## config.mk

```make
export PLATFORM = asap7
export DESIGN_NAME = context_ent_flat
export DESIGN_NICKNAME = d
export VERILOG_FILES = /design/src/rtl/ctx_pkg.sv /design/src/rtl/context_ent_if.sv /design/src/rtl/ctx_divider.sv /design/src/rtl/context_ent.sv /design/src/flat_wrapper.sv
export SDC_FILE = /design/constraint.sdc
export NUM_CORES = 1
export LEC_CHECK = 0
export BUFFER_PORTS_ARGS = -buffer_cell BUFx4_ASAP7_75t_R
export CORE_UTILIZATION = 25
export CORNER = BC
export CTS_CLUSTER_DIAMETER = 25
export DETAILED_ROUTE_END_ITERATION = 8
export GPL_TIMING_DRIVEN = 0
export PLACE_DENSITY = 0.53
export RECOVER_POWER = 50
export SLEW_MARGIN = 20
export SYNTH_ARGS = -nofsm -noshare
export SYNTH_HDL_FRONTEND = slang
export SYNTH_HIERARCHICAL = 1
export SYNTH_MINIMUM_KEEP_SIZE = 0
export SYNTH_SLANG_ARGS = --single-unit
```

## constraint.sdc

```tcl
# times in ps, capacitances in fF
create_clock -name clk -period 474 [get_ports clk]
set_input_delay 47.4 -clock clk [delete_from_list [all_inputs] [get_ports clk]]
set_output_delay 47.4 -clock clk [all_outputs]
set_load 5 [all_outputs]
```

## src/rtl/ctx_pkg.sv

```systemverilog
// Shared types and constants for the context_ent arithmetic unit.
package ctx_pkg;

  localparam int W = 8;
  localparam logic [W-1:0] DIV_ZERO_Q = '1;

  typedef enum logic [1:0] {
    IDLE,
    SUB,
    DIV,
    FIN
  } state_t;

  function automatic logic [W-1:0] add_wrap(input logic [W-1:0] x, input logic [W-1:0] y);
    return x + y;
  endfunction

endpackage

```

## src/rtl/context_ent_if.sv

```systemverilog
// Start/done handshake and result bus of context_ent.
interface context_ent_if
  import ctx_pkg::*;
#(
  parameter int DATA_W = W
);

  logic              start;
  logic [DATA_W-1:0] a;
  logic [DATA_W-1:0] b;
  logic              busy;
  logic              done;
  logic [DATA_W-1:0] xout;
  logic [DATA_W-1:0] d;
  logic              div_zero;

  modport master (
    output start, a, b,
    input  busy, done, xout, d, div_zero
  );

  modport slave (
    input  start, a, b,
    output busy, done, xout, d, div_zero
  );

endinterface

```

## src/rtl/ctx_divider.sv

```systemverilog
// Restoring unsigned divider, one quotient bit per clock; B==0 yields all-ones.
module ctx_divider
  import ctx_pkg::*;
(
  input  logic         clk,
  input  logic         rst_n,
  input  logic         start,
  input  logic [W-1:0] dividend,
  input  logic [W-1:0] divisor,
  output logic [W-1:0] q,
  output logic         div_zero,
  output logic         done
);

  localparam int CW = $clog2(W + 1);
  localparam logic [CW-1:0] CNT_INIT = CW'(W);

  logic [W-1:0]  quo;
  logic [W-1:0]  rem;
  logic [W-1:0]  dsr;
  logic [CW-1:0] cnt;
  logic          dz;
  logic [W:0]    shifted;
  logic          fit;

  assign shifted = {rem, quo[W-1]};
  assign fit     = (shifted >= {1'b0, dsr});

  // Asserted on the edge that produces the last quotient bit, so the caller
  // can move on in lockstep with the final iteration.
  assign done     = (cnt == CW'(1));
  assign q        = dz ? DIV_ZERO_Q : quo;
  assign div_zero = dz;

  always_ff @(posedge clk or negedge rst_n) begin
    if (!rst_n) begin
      quo <= '0;
      rem <= '0;
      dsr <= '0;
      cnt <= '0;
      dz  <= 1'b0;
    end else if (start) begin
      quo <= dividend;
      rem <= '0;
      dsr <= divisor;
      dz  <= (divisor == '0);
      cnt <= CNT_INIT;
    end else if (cnt != '0) begin
      // Partial remainder is always below the divisor, so W bits suffice.
      rem <= fit ? (shifted[W-1:0] - dsr) : shifted[W-1:0];
      quo <= {quo[W-2:0], fit};
      cnt <= cnt - 1'b1;
    end
  end

endmodule

```

## src/rtl/context_ent.sv

```systemverilog
// Sequential arithmetic context: xout = (A-B) + low(A*B), d accumulates A/B.
module context_ent
  import ctx_pkg::*;
(
  input  logic          clk,
  input  logic          rst_n,
  context_ent_if.slave  bus
);

  state_t       state;
  logic [W-1:0] a_r;
  logic [W-1:0] b_r;
  logic [W-1:0] c_r;
  logic [W-1:0] xout_r;
  logic [W-1:0] d_r;
  logic         dz_r;
  logic         busy_r;
  logic         done_r;

  logic         div_start;
  logic         div_done;
  logic         div_dz;
  logic [W-1:0] q;
  logic [W-1:0] prod_lo;

  assign div_start = (state == SUB);
  assign prod_lo   = a_r * b_r;

  ctx_divider u_div (
    .clk      (clk),
    .rst_n    (rst_n),
    .start    (div_start),
    .dividend (a_r),
    .divisor  (b_r),
    .q        (q),
    .div_zero (div_dz),
    .done     (div_done)
  );

  always_ff @(posedge clk or negedge rst_n) begin
    if (!rst_n) begin
      state  <= IDLE;
      a_r    <= '0;
      b_r    <= '0;
      c_r    <= '0;
      xout_r <= '0;
      d_r    <= '0;
      dz_r   <= 1'b0;
      busy_r <= 1'b0;
      done_r <= 1'b0;
    end else begin
      done_r <= 1'b0;
      case (state)
        IDLE: begin
          if (bus.start) begin
            a_r    <= bus.a;
            b_r    <= bus.b;
            busy_r <= 1'b1;
            state  <= SUB;
          end
        end
        SUB: begin
          c_r   <= a_r - b_r;
          state <= DIV;
        end
        DIV: begin
          if (div_done) state <= FIN;
        end
        FIN: begin
          d_r    <= add_wrap(d_r, q);
          xout_r <= add_wrap(c_r, prod_lo);
          dz_r   <= div_dz;
          done_r <= 1'b1;
          busy_r <= 1'b0;
          state  <= IDLE;
        end
        default: state <= IDLE;
      endcase
    end
  end

  assign bus.busy     = busy_r;
  assign bus.done     = done_r;
  assign bus.xout     = xout_r;
  assign bus.d        = d_r;
  assign bus.div_zero = dz_r;

endmodule

```

## src/flat_wrapper.sv

```systemverilog
// flat-port wrapper written by rule: the top's interface ports become plain ports
module context_ent_flat import ctx_pkg::*;
  (clk, rst_n, bus_start, bus_a, bus_b, bus_busy, bus_done, bus_xout, bus_d, bus_div_zero);
  context_ent_if bus_i ();
  input  logic clk;
  input  logic rst_n;
  input wire logic [$bits(bus_i.start)-1:0] bus_start;
  input wire logic [$bits(bus_i.a)-1:0] bus_a;
  input wire logic [$bits(bus_i.b)-1:0] bus_b;
  output wire logic [$bits(bus_i.busy)-1:0] bus_busy;
  output wire logic [$bits(bus_i.done)-1:0] bus_done;
  output wire logic [$bits(bus_i.xout)-1:0] bus_xout;
  output wire logic [$bits(bus_i.d)-1:0] bus_d;
  output wire logic [$bits(bus_i.div_zero)-1:0] bus_div_zero;
  assign bus_i.start = bus_start;
  assign bus_i.a = bus_a;
  assign bus_i.b = bus_b;
  assign bus_busy = bus_i.busy;
  assign bus_done = bus_i.done;
  assign bus_xout = bus_i.xout;
  assign bus_d = bus_i.d;
  assign bus_div_zero = bus_i.div_zero;
  context_ent u_core (.clk(clk), .rst_n(rst_n), .bus(bus_i));
endmodule
```

# == After elaboration in Yosys (flattened, before gate mapping) ==
# Index checks and enable logic that the tools add are counted.
# word_totals
out_inout_bits,19
word_cells,49
inputBits,19
ff_bits,74
# op_classes
reduce_logical,8
mul,1
order_cmp,1
eq_ne,6
n_mux,14
n_addsub,5
# ops
cell,count
two-way mux 8 bit,6
adder 8 bit,2
subtractor 8 bit,2
greater-or-equal comparator 9 x 8 -> 1 bit,1
logical NOT 8 bit,1
multiplier 8 x 8 -> 8 bit,1
two-way mux 4 bit,2
case mux 2 bit (4 select lines),1
AND reduction 2 bit,3
== test 2 bit (second input constant),2
== test 4 x 1 -> 1 bit (second input constant),1
two-way mux 2 bit,2
nonzero test 2 bit,2
nonzero test 4 bit,1
subtractor 4 x 1 -> 4 bit (second input constant),1
== test 2 x 1 -> 1 bit (second input constant),1
logical NOT 2 bit,1
two-way mux 1 bit,2
inequality test 2 x 1 -> 1 bit (second input constant),1
inequality test 2 bit (second input constant),1
case mux 1 bit (2 select lines),1

# == Logic depth before layout (Yosys ltp) ==
# Gate-level depths: netlist of run 1.
# logic_depth
depth_word,4
ltp_mapped,17

# == Hierarchy ==
# The synthesis of run 1 kept the hierarchy.
# by_module_without_submodules
module,n_inst,cells_each,area_per_inst_um2
context_ent,1,344,48.012
ctx_divider,1,201,28.052

# == Worst setup path before layout of run 1 ==
# No wires, ideal clock.
# synth_timing
kind,flip-flop to flip-flop
startpoint,register u_core.a_r[6]
endpoint,"register u_core.xout_r[7], in the netlist u_core/bus.xout[7]"
t_required_ps,459.3
setup_time_ps,14.7
stages_incl_launch_ff,15
n_path_buf,0
setup_slack_ps,77.6
arrival_ps,381.7
cell_sequence,DFFASRHQNx1 NOR2x1 XNOR2x2 XNOR2x2 FAx1 FAx1 INVx1 FAx1 XOR2x2 XNOR2x2 XNOR2x2 AND3x2 OR3x1 AO21x1 AO31x2
# synth_between
elab_chain_cells,2
# synth_lines
item,line_no,rtl
"start, declared",context_ent.sv:11,logic [W-1:0] a_r;
"start signal, assigned",context_ent.sv:56,a_r <= bus.a;
multiplier 8 x 8 -> 8 bit,context_ent.sv:27,assign prod_lo = a_r * b_r;
adder 8 bit,ctx_pkg.sv:15,return x + y;
"end signal, assigned",context_ent.sv:71,"xout_r <= add_wrap(c_r, prod_lo);"
"end, declared",context_ent.sv:14,logic [W-1:0] xout_r;
# Every way passes these cells.
# A chain may end at the register's enable or synchronous reset.

# == Worst setup path after layout of run 1 ==
# layout_timing
startpoint,register u_core.a_r[5]
endpoint,"register u_core.xout_r[7], in the netlist u_core/bus.xout[7]"
# The elaborated chain is that of the path after synthesis.

==> impl_results.md, run 1 <==
- CP Max Fanout: 6
- Antenna cell count: 0
- Clock tree root driver cell: BUFx4
- Highest clock rate: 2360 MHz
- Setup Crit Path Kind: reg -> reg
- Worst-path clk slew: 18 ps
- Pin count of the biggest net entering global routing: 75
- Die H: 19.4 um
- Routed wire per std cell: 1.83 um
- WL M2: 685 um
- Nets: 710
- Synth cell types: 40
- Mapped Cells: 545
- R2R cell count: 14
- Mapped cell area: 76.1 um2
- Clock tree from TritonCTS: done
- Worst endpoint data arrival time: 460 ps
- WP data required: 510 ps
- GRT Overall Usage: 4.94%
- Mean Syn Cell Area: 0.140 um2
- Post-synth top area cell: DFFASRHQNx1
- Post-route DRC: 0
- Fillers: 1423
- Antenna-violating nets left: 0
- Reg area: 28.1 um2
- Number of synthesized register bits: 74
- DRT Wirelength: 1460 um
- Slew @ Worst Pin: 252 ps
- Post-CTS Hold Fix Bufs: 0
- Initial Utilization: 25.3%
- Critical Path End Type: flip-flop
- Fraction of layout cells with a size suffix above 1: 32.8%
- Worst clock skew: 2.83 ps
- RePlAce Congestion: 0.526
- Setup Slack @ Placement: 50.5 ps
- Final Hold Fails: 0
- DR iter-0 viols: 136
- CTS Buffer Depth: 2
- H-tree levels: 3
- Number of global-route vias before repair: 4534
- I/O pin cnt: 38
- Yosys warns: 34
- Outcome: complete, no violations
- Die area: 378 um2
- Avg Vias per Cell: 6.00
- CTS buffer count: 9
- Worst setup margin: 49.8 ps
- Die width: 19.4 um
- Final Slew Violations: 0
- Post-CTS setup buffers: 0
- Half-perimeter wire length after placement: 1110 um
- Yosys top cell area share: 36.9%
- # clock sinks: 74
- Clk Latency, worst-skew pair: 48 ps
- Most frequent cells in the layout: INVx1 (80), DFFASRHQNx1 (74), TIEHIx1 (74), NOR2x1 (47), BUFx4 (45)
- Final setup violating endpoints: 0
- Area delta synth->final: 16.8%
- CTS resizes: 0
- Commonest non-fill, non-tap cell in the layout: INVx1
- M4 wire length: 77 um
- Max-Cap Viols: 0
- Post-synthesis sequential area ratio: 36.9%
- First-pass GRT wire length: 2380 um
- Core Area: 300 um2
- Fin crit period: 424 ps
- Synth top area cells: DFFASRHQNx1 (37%), XNOR2x2 (7.6%), FAx1 (7.0%)
- Num rows: 64
- Post-route setup TNS: 0 ps
- Worst Hold Class: in -> reg
- Hold depth: 2
- Grt ovf: 0
- M3 WL: 667 um
- First drt pass iteration count: 4
- RSZ-0062 raised after global routing: no
- Max-slew headroom: 21.2%
- Footprint of the multi-input gates: 41.6 um2
- Port buffer count: 37
- Fin crit share: 89.5%
- Setup crit start kind: flip-flop
- Via count: 4789
[worst max-delay path, cell delays in order, from the launching register on]
cell and delay [ps]:
DFFASRHQNx1 72, NOR2x2 20, XNOR2x2 24, XNOR2x2 26
FAx1 40, FAx1 42, INVx1 14, FAx1 20
XOR2x2 31, XNOR2x2 25, XNOR2x2 22, AND3x2 22
OR3x1 17, AO21x1 16, AO31x2 16
[final cells by class]
class                   count  share of cell area [%]
inverters                  81                    4.00
clock inverters             2                   0.164
clock buffers              14                    2.28
well taps                 128                    4.20
repair buffers             37                    4.22
plain buffers              28                    3.07
flip-flops and latches     74                    31.6
tie cells                  74                    3.64
multi-input cells         360                    46.9
[flip-flops by register name (all words and copies together) (netlist names)]
| name | cells |
|---|---|
| u_core/a_r | 8 |
| u_core/b_r | 8 |
| u_core/bus.d | 8 |
| u_core/bus.xout | 8 |
| u_core/c_r | 8 |
| u_core/u_div/dsr | 8 |
| u_core/u_div/quo | 8 |
| u_core/u_div/rem | 8 |
| u_core/u_div/cnt | 4 |
| u_core/state | 2 |
| u_core/bus.busy | 1 |
| u_core/bus.div_zero | 1 |
| u_core/bus.done | 1 |
| u_core/u_div/div_zero | 1 |
[cell families (layout without fill, tap and decap cells)]
logic type / after synthesis / count (layout) / share of synthesized area (%)
simple gates: 159 / 159 / 18.9
buf+inv: 109 / 162 / 8.26
compound gates: 108 / 108 / 15.1
flops: 74 / 74 / 36.9
xor+xnor: 53 / 53 / 11.3
fa+ha+maj: 40 / 40 / 9.39
other cells: 2 / 74 / 0.115
[final timing paths]
path                                                 start                              end  slack (ps)
setup / recovery                 u_core/a_r[5]$_DFFE_PN0P_   u_core/bus.xout[7]$_DFFE_PN0P_          50
hold / removal                                    bus_b[5]        u_core/b_r[5]$_DFFE_PN0P_          15
setup reg to reg                 u_core/a_r[5]$_DFFE_PN0P_   u_core/bus.xout[7]$_DFFE_PN0P_          50
hold reg to reg            u_core/u_div/quo[4]$_DFFE_PN0P_  u_core/u_div/quo[4]$_DFFE_PN0P_          42
max in group asynchronous                            rst_n        u_core/a_r[7]$_DFFE_PN0P_         379
min in group asynchronous                            rst_n  u_core/u_div/rem[6]$_DFFE_PN0P_          53
[stage by stage]
step,util [%],cells,area (um2),hold WS [ps]
6_report,29.6,798,88.9,15.0
5_1_grt,29.6,798,88.9,12.4
4_1_cts,29.6,798,88.9,13.2
3_5_place_dp,28.9,782,86.7,42.5
3_3_place_gp,28.9,782,86.7,42.3
2_1_floorplan,-,617,79.2,30.5
[cells in the mapped netlist, drive strengths merged]
| cell | instances |
|---|---|
| OR4 | 2 |
| AO221 | 2 |
| DFFASRHQN | 74 |
| NOR3 | 1 |
| INV | 81 |
| AO222 | 1 |
| NAND3 | 1 |
| AO31 | 1 |
| MAJ | 14 |
| NOR2 | 50 |
| AO21 | 44 |
| OAI21 | 12 |
| OA21 | 17 |
| AO32 | 7 |
| OA211 | 9 |
| AND4 | 1 |
| BUF | 28 |
| AND2 | 28 |
| OA221 | 1 |
| XNOR2 | 44 |
| AOI22 | 1 |
| OR3 | 11 |
| NAND2 | 33 |
| AO22 | 1 |
| FA | 26 |
| AOI211 | 1 |
| AND3 | 13 |
| AOI21 | 11 |
| TIEHI | 2 |
| OR2 | 17 |
| OR5 | 2 |
| XOR2 | 9 |
[metal layers]
layer	global-route usage, %	part of all wire (%)	vias to the layer above
M4	1.12	5.3	21
M2	12.5	47	2774
M6	0	0	0
M5	1.46	1.9	2
M7	0	0	-
M1	-	-	1824
M3	9.07	46	168
Power of run 1 is not shown: default switching activity piles up to over one toggle a cycle in this logic, so the estimate is an artifact.
==> inputs of run 2 (changes only) <==
Settings changed: CTS_BUF_LIST set to BUFx8_ASAP7_75t_R BUFx16f_ASAP7_75t_R.
==> run 2 against run 1 <==
Compared with the run above: non-clock buffer count is the same; via count is 0.31% higher; final cell count did not move.
==> impl_results.md, run 2 (same netlist as run 1, synthesis figures left out) <==
- Fraction of layout cells with a size suffix above 1: 32.8%
- Via count: 4804
- CP Max Fanout: 6
- Post-route DRC: 0
- Post-CTS setup buffers: 0
- GRT Overall Usage: 4.94%
- Critical Path End Type: flip-flop
- Num rows: 64
- Port buffer count: 37
- H-tree levels: 3
- Worst-path cell chain: NOR2x2 > XNOR2x2 > XNOR2x2 > FAx1 > FAx1 > INVx1 > FAx1 > XOR2x2 > XNOR2x2 > XNOR2x2 > AND3x2 > OR3x1 > AO21x1 > AO31x2
- Fin crit share: 89.3%
- Post-CTS Hold Fix Bufs: 0
- Cell at the slowest stage of the critical path: DFFASRHQNx1
- Final Slew Violations: 0
- # clock sinks: 74
- Core Area: 300 um2
- Setup crit start kind: flip-flop
- Nets: 710
- CTS buffer count: 9
- Antenna cell count: 0
- DRT Wirelength: 1460 um
- Avg Vias per Cell: 6.02
- Placed Area: 86.7 um2
- Crit path max-delay family: XOR/XNOR gates
- Final setup violating endpoints: 0
- WP buf/inv: 1
- Worst-path clk slew: 13 ps
- Routed wire per std cell: 1.83 um
- Area delta synth->final: 16.8%
- CTS resizes: 0
- Clock tree from TritonCTS: done
- Slew @ Worst Pin: 255 ps
- First-pass GRT wire length: 2380 um
- Final Hold Fails: 0
- Die width: 19.4 um
- WP data required: 502 ps
- Outcome: complete, no violations
- Clk Latency, worst-skew pair: 42 ps
- First drt pass iteration count: 4
- Fin area: 88.8 um2
- Number of global-route vias before repair: 4526
- Worst endpoint data arrival time: 451 ps
- Antenna-violating nets left: 0
- Hold Worst Slack: 23.1 ps
- Most frequent CP cell: XNOR2x2
- DR iter-0 viols: 156
- Initial Utilization: 25.3%
- Worst Hold Class: in -> reg
- Die area: 378 um2
- Pin count of the biggest net entering global routing: 75
- Fin crit period: 423 ps
- Post-route setup TNS: 0 ps
- Worst clock skew: 2.58 ps
- Half-perimeter wire length after placement: 1110 um
- Clock tree root driver cell: BUFx8
- Delay of the slowest critical-path stage: 70 ps
- Highest clock rate: 2360 MHz
- Commonest non-fill, non-tap cell in the layout: INVx1
- Grt ovf: 0
- Most frequent cells in the layout: INVx1 (80), DFFASRHQNx1 (74), TIEHIx1 (74), NOR2x1 (47), AO21x1 (44)
- RePlAce Congestion: 0.526
- Max-slew headroom: 20.2%
- CTS Buffer Depth: 2
- Die H: 19.4 um
- RSZ-0062 raised after global routing: no
- Max-Cap Viols: 0
- I/O pin cnt: 38
- Setup Crit Path Kind: reg -> reg
==> run 2: cell types whose count changed in the layout (fill, tap and decap cells not counted) <==
| cell | before | now |
|---|---|---|
| BUFx4 | 45 | 36 |
| BUFx12 | 4 | 0 |
| BUFx8 | 1 | 10 |
| INVx2 | 1 | 5 |
==> run 2: final cells by class <==
cell class	count	area (um2)
multi-input cells	360	41.6
inverters	81	3.56
tie cells	74	3.24
clock buffers	10	1.75
clock inverters	6	0.379
flip-flops and latches	74	28.1
repair buffers	37	3.75
plain buffers	28	2.73
well taps	128	3.73
fillers	1412	212
==> run 2: routing by layer <==
layer	GRT usage [%]	vias up	wire (um)
M7	0	-	0
M6	0	0	0
M5	1.46	0	27
M4	1.12	21	81
M3	9.00	177	665
M2	12.6	2782	686
M1	-	1824	-
==> run 2: final timing paths <==
| path | startpoint | to | slack (ps) | cells past startpoint |
|---|---|---|---|---|
| worst min-delay path | bus_b[5] | u_core/b_r[5]$_DFFE_PN0P_ | 23 | 2 |
| worst min register to register | u_core/u_div/quo[0]$_DFFE_PN0P_ | u_core/u_div/quo[0]$_DFFE_PN0P_ | 42 | 1 |
| max in group asynchronous | rst_n | u_core/c_r[5]$_DFFE_PN0P_ | 370 | 1 |
| worst max register to register | u_core/a_r[5]$_DFFE_PN0P_ | u_core/bus.xout[7]$_DFFE_PN0P_ | 51 | 14 |
| min in group asynchronous | rst_n | u_core/u_div/rem[6]$_DFFE_PN0P_ | 61 | 1 |
| worst max-delay path | u_core/a_r[5]$_DFFE_PN0P_ | u_core/bus.xout[7]$_DFFE_PN0P_ | 51 | 14 |
==> run 2: stage by stage <==
step           cells  util, %  worst slack, ps
4_1_cts          798     29.6             47.9
3_3_place_gp     782     28.9             51.3
3_5_place_dp     782     28.9             50.5
5_1_grt          798     29.6             37.8
2_1_floorplan    617        -             77.6
6_report         798     29.6             50.6
Power of run 2 is left out for the same reason.
==> inputs of run 3 (changes only) <==
Settings changed: CORE_UTILIZATION 25 to 40, GPL_TIMING_DRIVEN 0 to not set, PLACE_DENSITY 0.53 to not set, PLACE_DENSITY_LB_ADDON set to 0.05.
==> run 3 against run 2 <==
Compared with the run above: routed wire length is 3.8% lower; setup slack improved by 8.9 ps; flip-flop and latch count unchanged; register-to-register slack gained 9 ps; non-clock buffer count decreased by 22; critical path type unchanged.
==> impl_results.md, run 3 (same netlist as run 1, synthesis figures left out) <==
- Outcome: complete, no violations
- Nets: 688
- Hold Worst Slack: 23.5 ps
- Antenna cell count: 0
- CP Max Fanout: 10
- Fin crit share: 87.4%
- Post-route DRC: 0
- Post-CTS Hold Fix Bufs: 0
- Initial Utilization: 41.1%
- Worst-path clk slew: 14 ps
- I/O pin cnt: 38
- H-tree levels: 3
- Avg Vias per Cell: 6.33
- Via count: 4732
- Post-CTS setup buffers: 0
- Final setup violating endpoints: 0
- Core Area: 185 um2
- CTS buffer count: 9
- Worst setup margin: 59.5 ps
- Setup Slack @ Placement: 59.9 ps
- Clock tree from TritonCTS: done
- Worst Hold Class: in -> reg
- Die area: 249 um2
- Most frequent cells in the layout: INVx1 (80), DFFASRHQNx1 (74), TIEHIx1 (74), NOR2x1 (47), AO21x1 (44)
- Cell at the slowest stage of the critical path: DFFASRHQNx1
- R2R cell count: 14
- Worst endpoint data arrival time: 443 ps
- Hold path start: bus_b[2]
- Half-perimeter wire length after placement: 1050 um
- Commonest non-fill, non-tap cell in the layout: INVx1
- Die H: 15.8 um
- DRT Wirelength: 1410 um
- DR iter-0 viols: 157
- Hold depth: 2
- Worst clock skew: 2.60 ps
- FF-to-FF End: u_core/bus.xout[7]$_DFFE_PN0P_
- Setup crit start kind: flip-flop
- Port buffer count: 37
- RSZ-0062 raised after global routing: no
- Worst-path cell chain: NOR2x2 > XNOR2x2 > XNOR2x2 > FAx1 > FAx1 > INVx1 > FAx1 > XOR2x2 > XNOR2x2 > XNOR2x2 > AND3x2 > OR3x1 > AO21x1 > AO31x2
- Clk Latency, worst-skew pair: 41 ps
- Max-Cap Viols: 0
- Die width: 15.8 um
- Fraction of layout cells with a size suffix above 1: 30.6%
- Hold EP: u_core/b_r[2]$_DFFE_PN0P_
- Post-route setup TNS: 0 ps
- GRT Overall Usage: 7.28%
- CTS Buffer Depth: 2
- Slew @ Worst Pin: 260 ps
- Pin count of the biggest net entering global routing: 75
- Number of global-route vias before repair: 4439
- Final Slew Violations: 0
- Routed wire per std cell: 1.88 um
- Fin crit period: 414 ps
- WP data required: 502 ps
- FF-to-FF setup slack: 60 ps
- Antenna-violating nets left: 0
- CTS resizes: 0
- Setup Crit Path Kind: reg -> reg
- Area delta synth->final: 12.8%
- Max-slew headroom: 18.6%
- RR Startpoint: u_core/b_r[1]$_DFFE_PN0P_
- Most frequent CP cell: XNOR2x2
- Delay of the slowest critical-path stage: 73 ps
- Num rows: 50
- Final Hold Fails: 0
- Critical Path End Type: flip-flop
- First drt pass iteration count: 4
- Grt ovf: 0
- RePlAce Congestion: 0.550
- Clock tree root driver cell: BUFx8
- First-pass GRT wire length: 2300 um
- Highest clock rate: 2410 MHz
- # clock sinks: 74
[run 3: worst max-delay path, delay by kind of cell (launching register included)]
family | cells | cell delay, ps
AOI/OAI and AO/OA | 2 | 31
xor gates and xnor gates | 5 | 128
adders and majority gates | 3 | 100
buffers and inverters | 1 | 14
DFF | 1 | 73
and+or+nand+nor | 3 | 55
[run 3: layout make-up]
cell class,count,area (um2)
Clock buffer,9,1.57
Clock inverter,7,0.539
Fill cell,1002,99.4
Inverter,81,3.56
Multi-Input combinational cell,360,41.6
Sequential cell,74,28.1
Tap cell,100,2.92
Tie cell,74,3.24
Timing Repair Buffer,43,4.27
[run 3: worst max-delay path by stage]
stage                               from                              to  slack (ps)  cells after the start
2_1_floorplan  u_core/a_r[6]$_DFFE_PN0P_  u_core/bus.xout[7]$_DFFE_PN0P_          78                     14
3_5_place_dp   u_core/b_r[1]$_DFFE_PN0P_  u_core/bus.xout[7]$_DFFE_PN0P_          60                     14
4_1_cts        u_core/b_r[1]$_DFFE_PN0P_  u_core/bus.xout[7]$_DFFE_PN0P_          58                     14
5_1_grt        u_core/b_r[1]$_DFFE_PN0P_  u_core/bus.xout[7]$_DFFE_PN0P_          47                     14
6_report       u_core/b_r[1]$_DFFE_PN0P_  u_core/bus.xout[7]$_DFFE_PN0P_          60                     14
3_3_place_gp   u_core/b_r[1]$_DFFE_PN0P_  u_core/bus.xout[7]$_DFFE_PN0P_          64                     14
[run 3: per-layer routing]
| layer | up-vias | part of all wire (%) | wire [um] | GRT usage [%] |
|---|---|---|---|---|
| M5 | 0 | 1.8 | 25 | 1.87 |
| M1 | 1780 | - | - | - |
| M7 | - | 0 | 0 | 0 |
| M2 | 2750 | 44 | 621 | 18.6 |
| M4 | 21 | 6.9 | 97 | 1.81 |
| M3 | 181 | 47 | 661 | 13.5 |
| M6 | 0 | 0 | 0 | 0 |
[run 3: through the flow]
| step | cells | util (%) | cell area [um2] |
|---|---|---|---|
| after floorplan | 617 | - | 79.2 |
| final | 748 | 46.3 | 85.8 |
| after global placement | 732 | 45.2 | 83.7 |
| after detailed placement | 732 | 45.2 | 83.7 |
| after global routing | 748 | 46.3 | 85.8 |
| after CTS | 748 | 46.3 | 85.8 |
Power of run 3 is left out for the same reason.
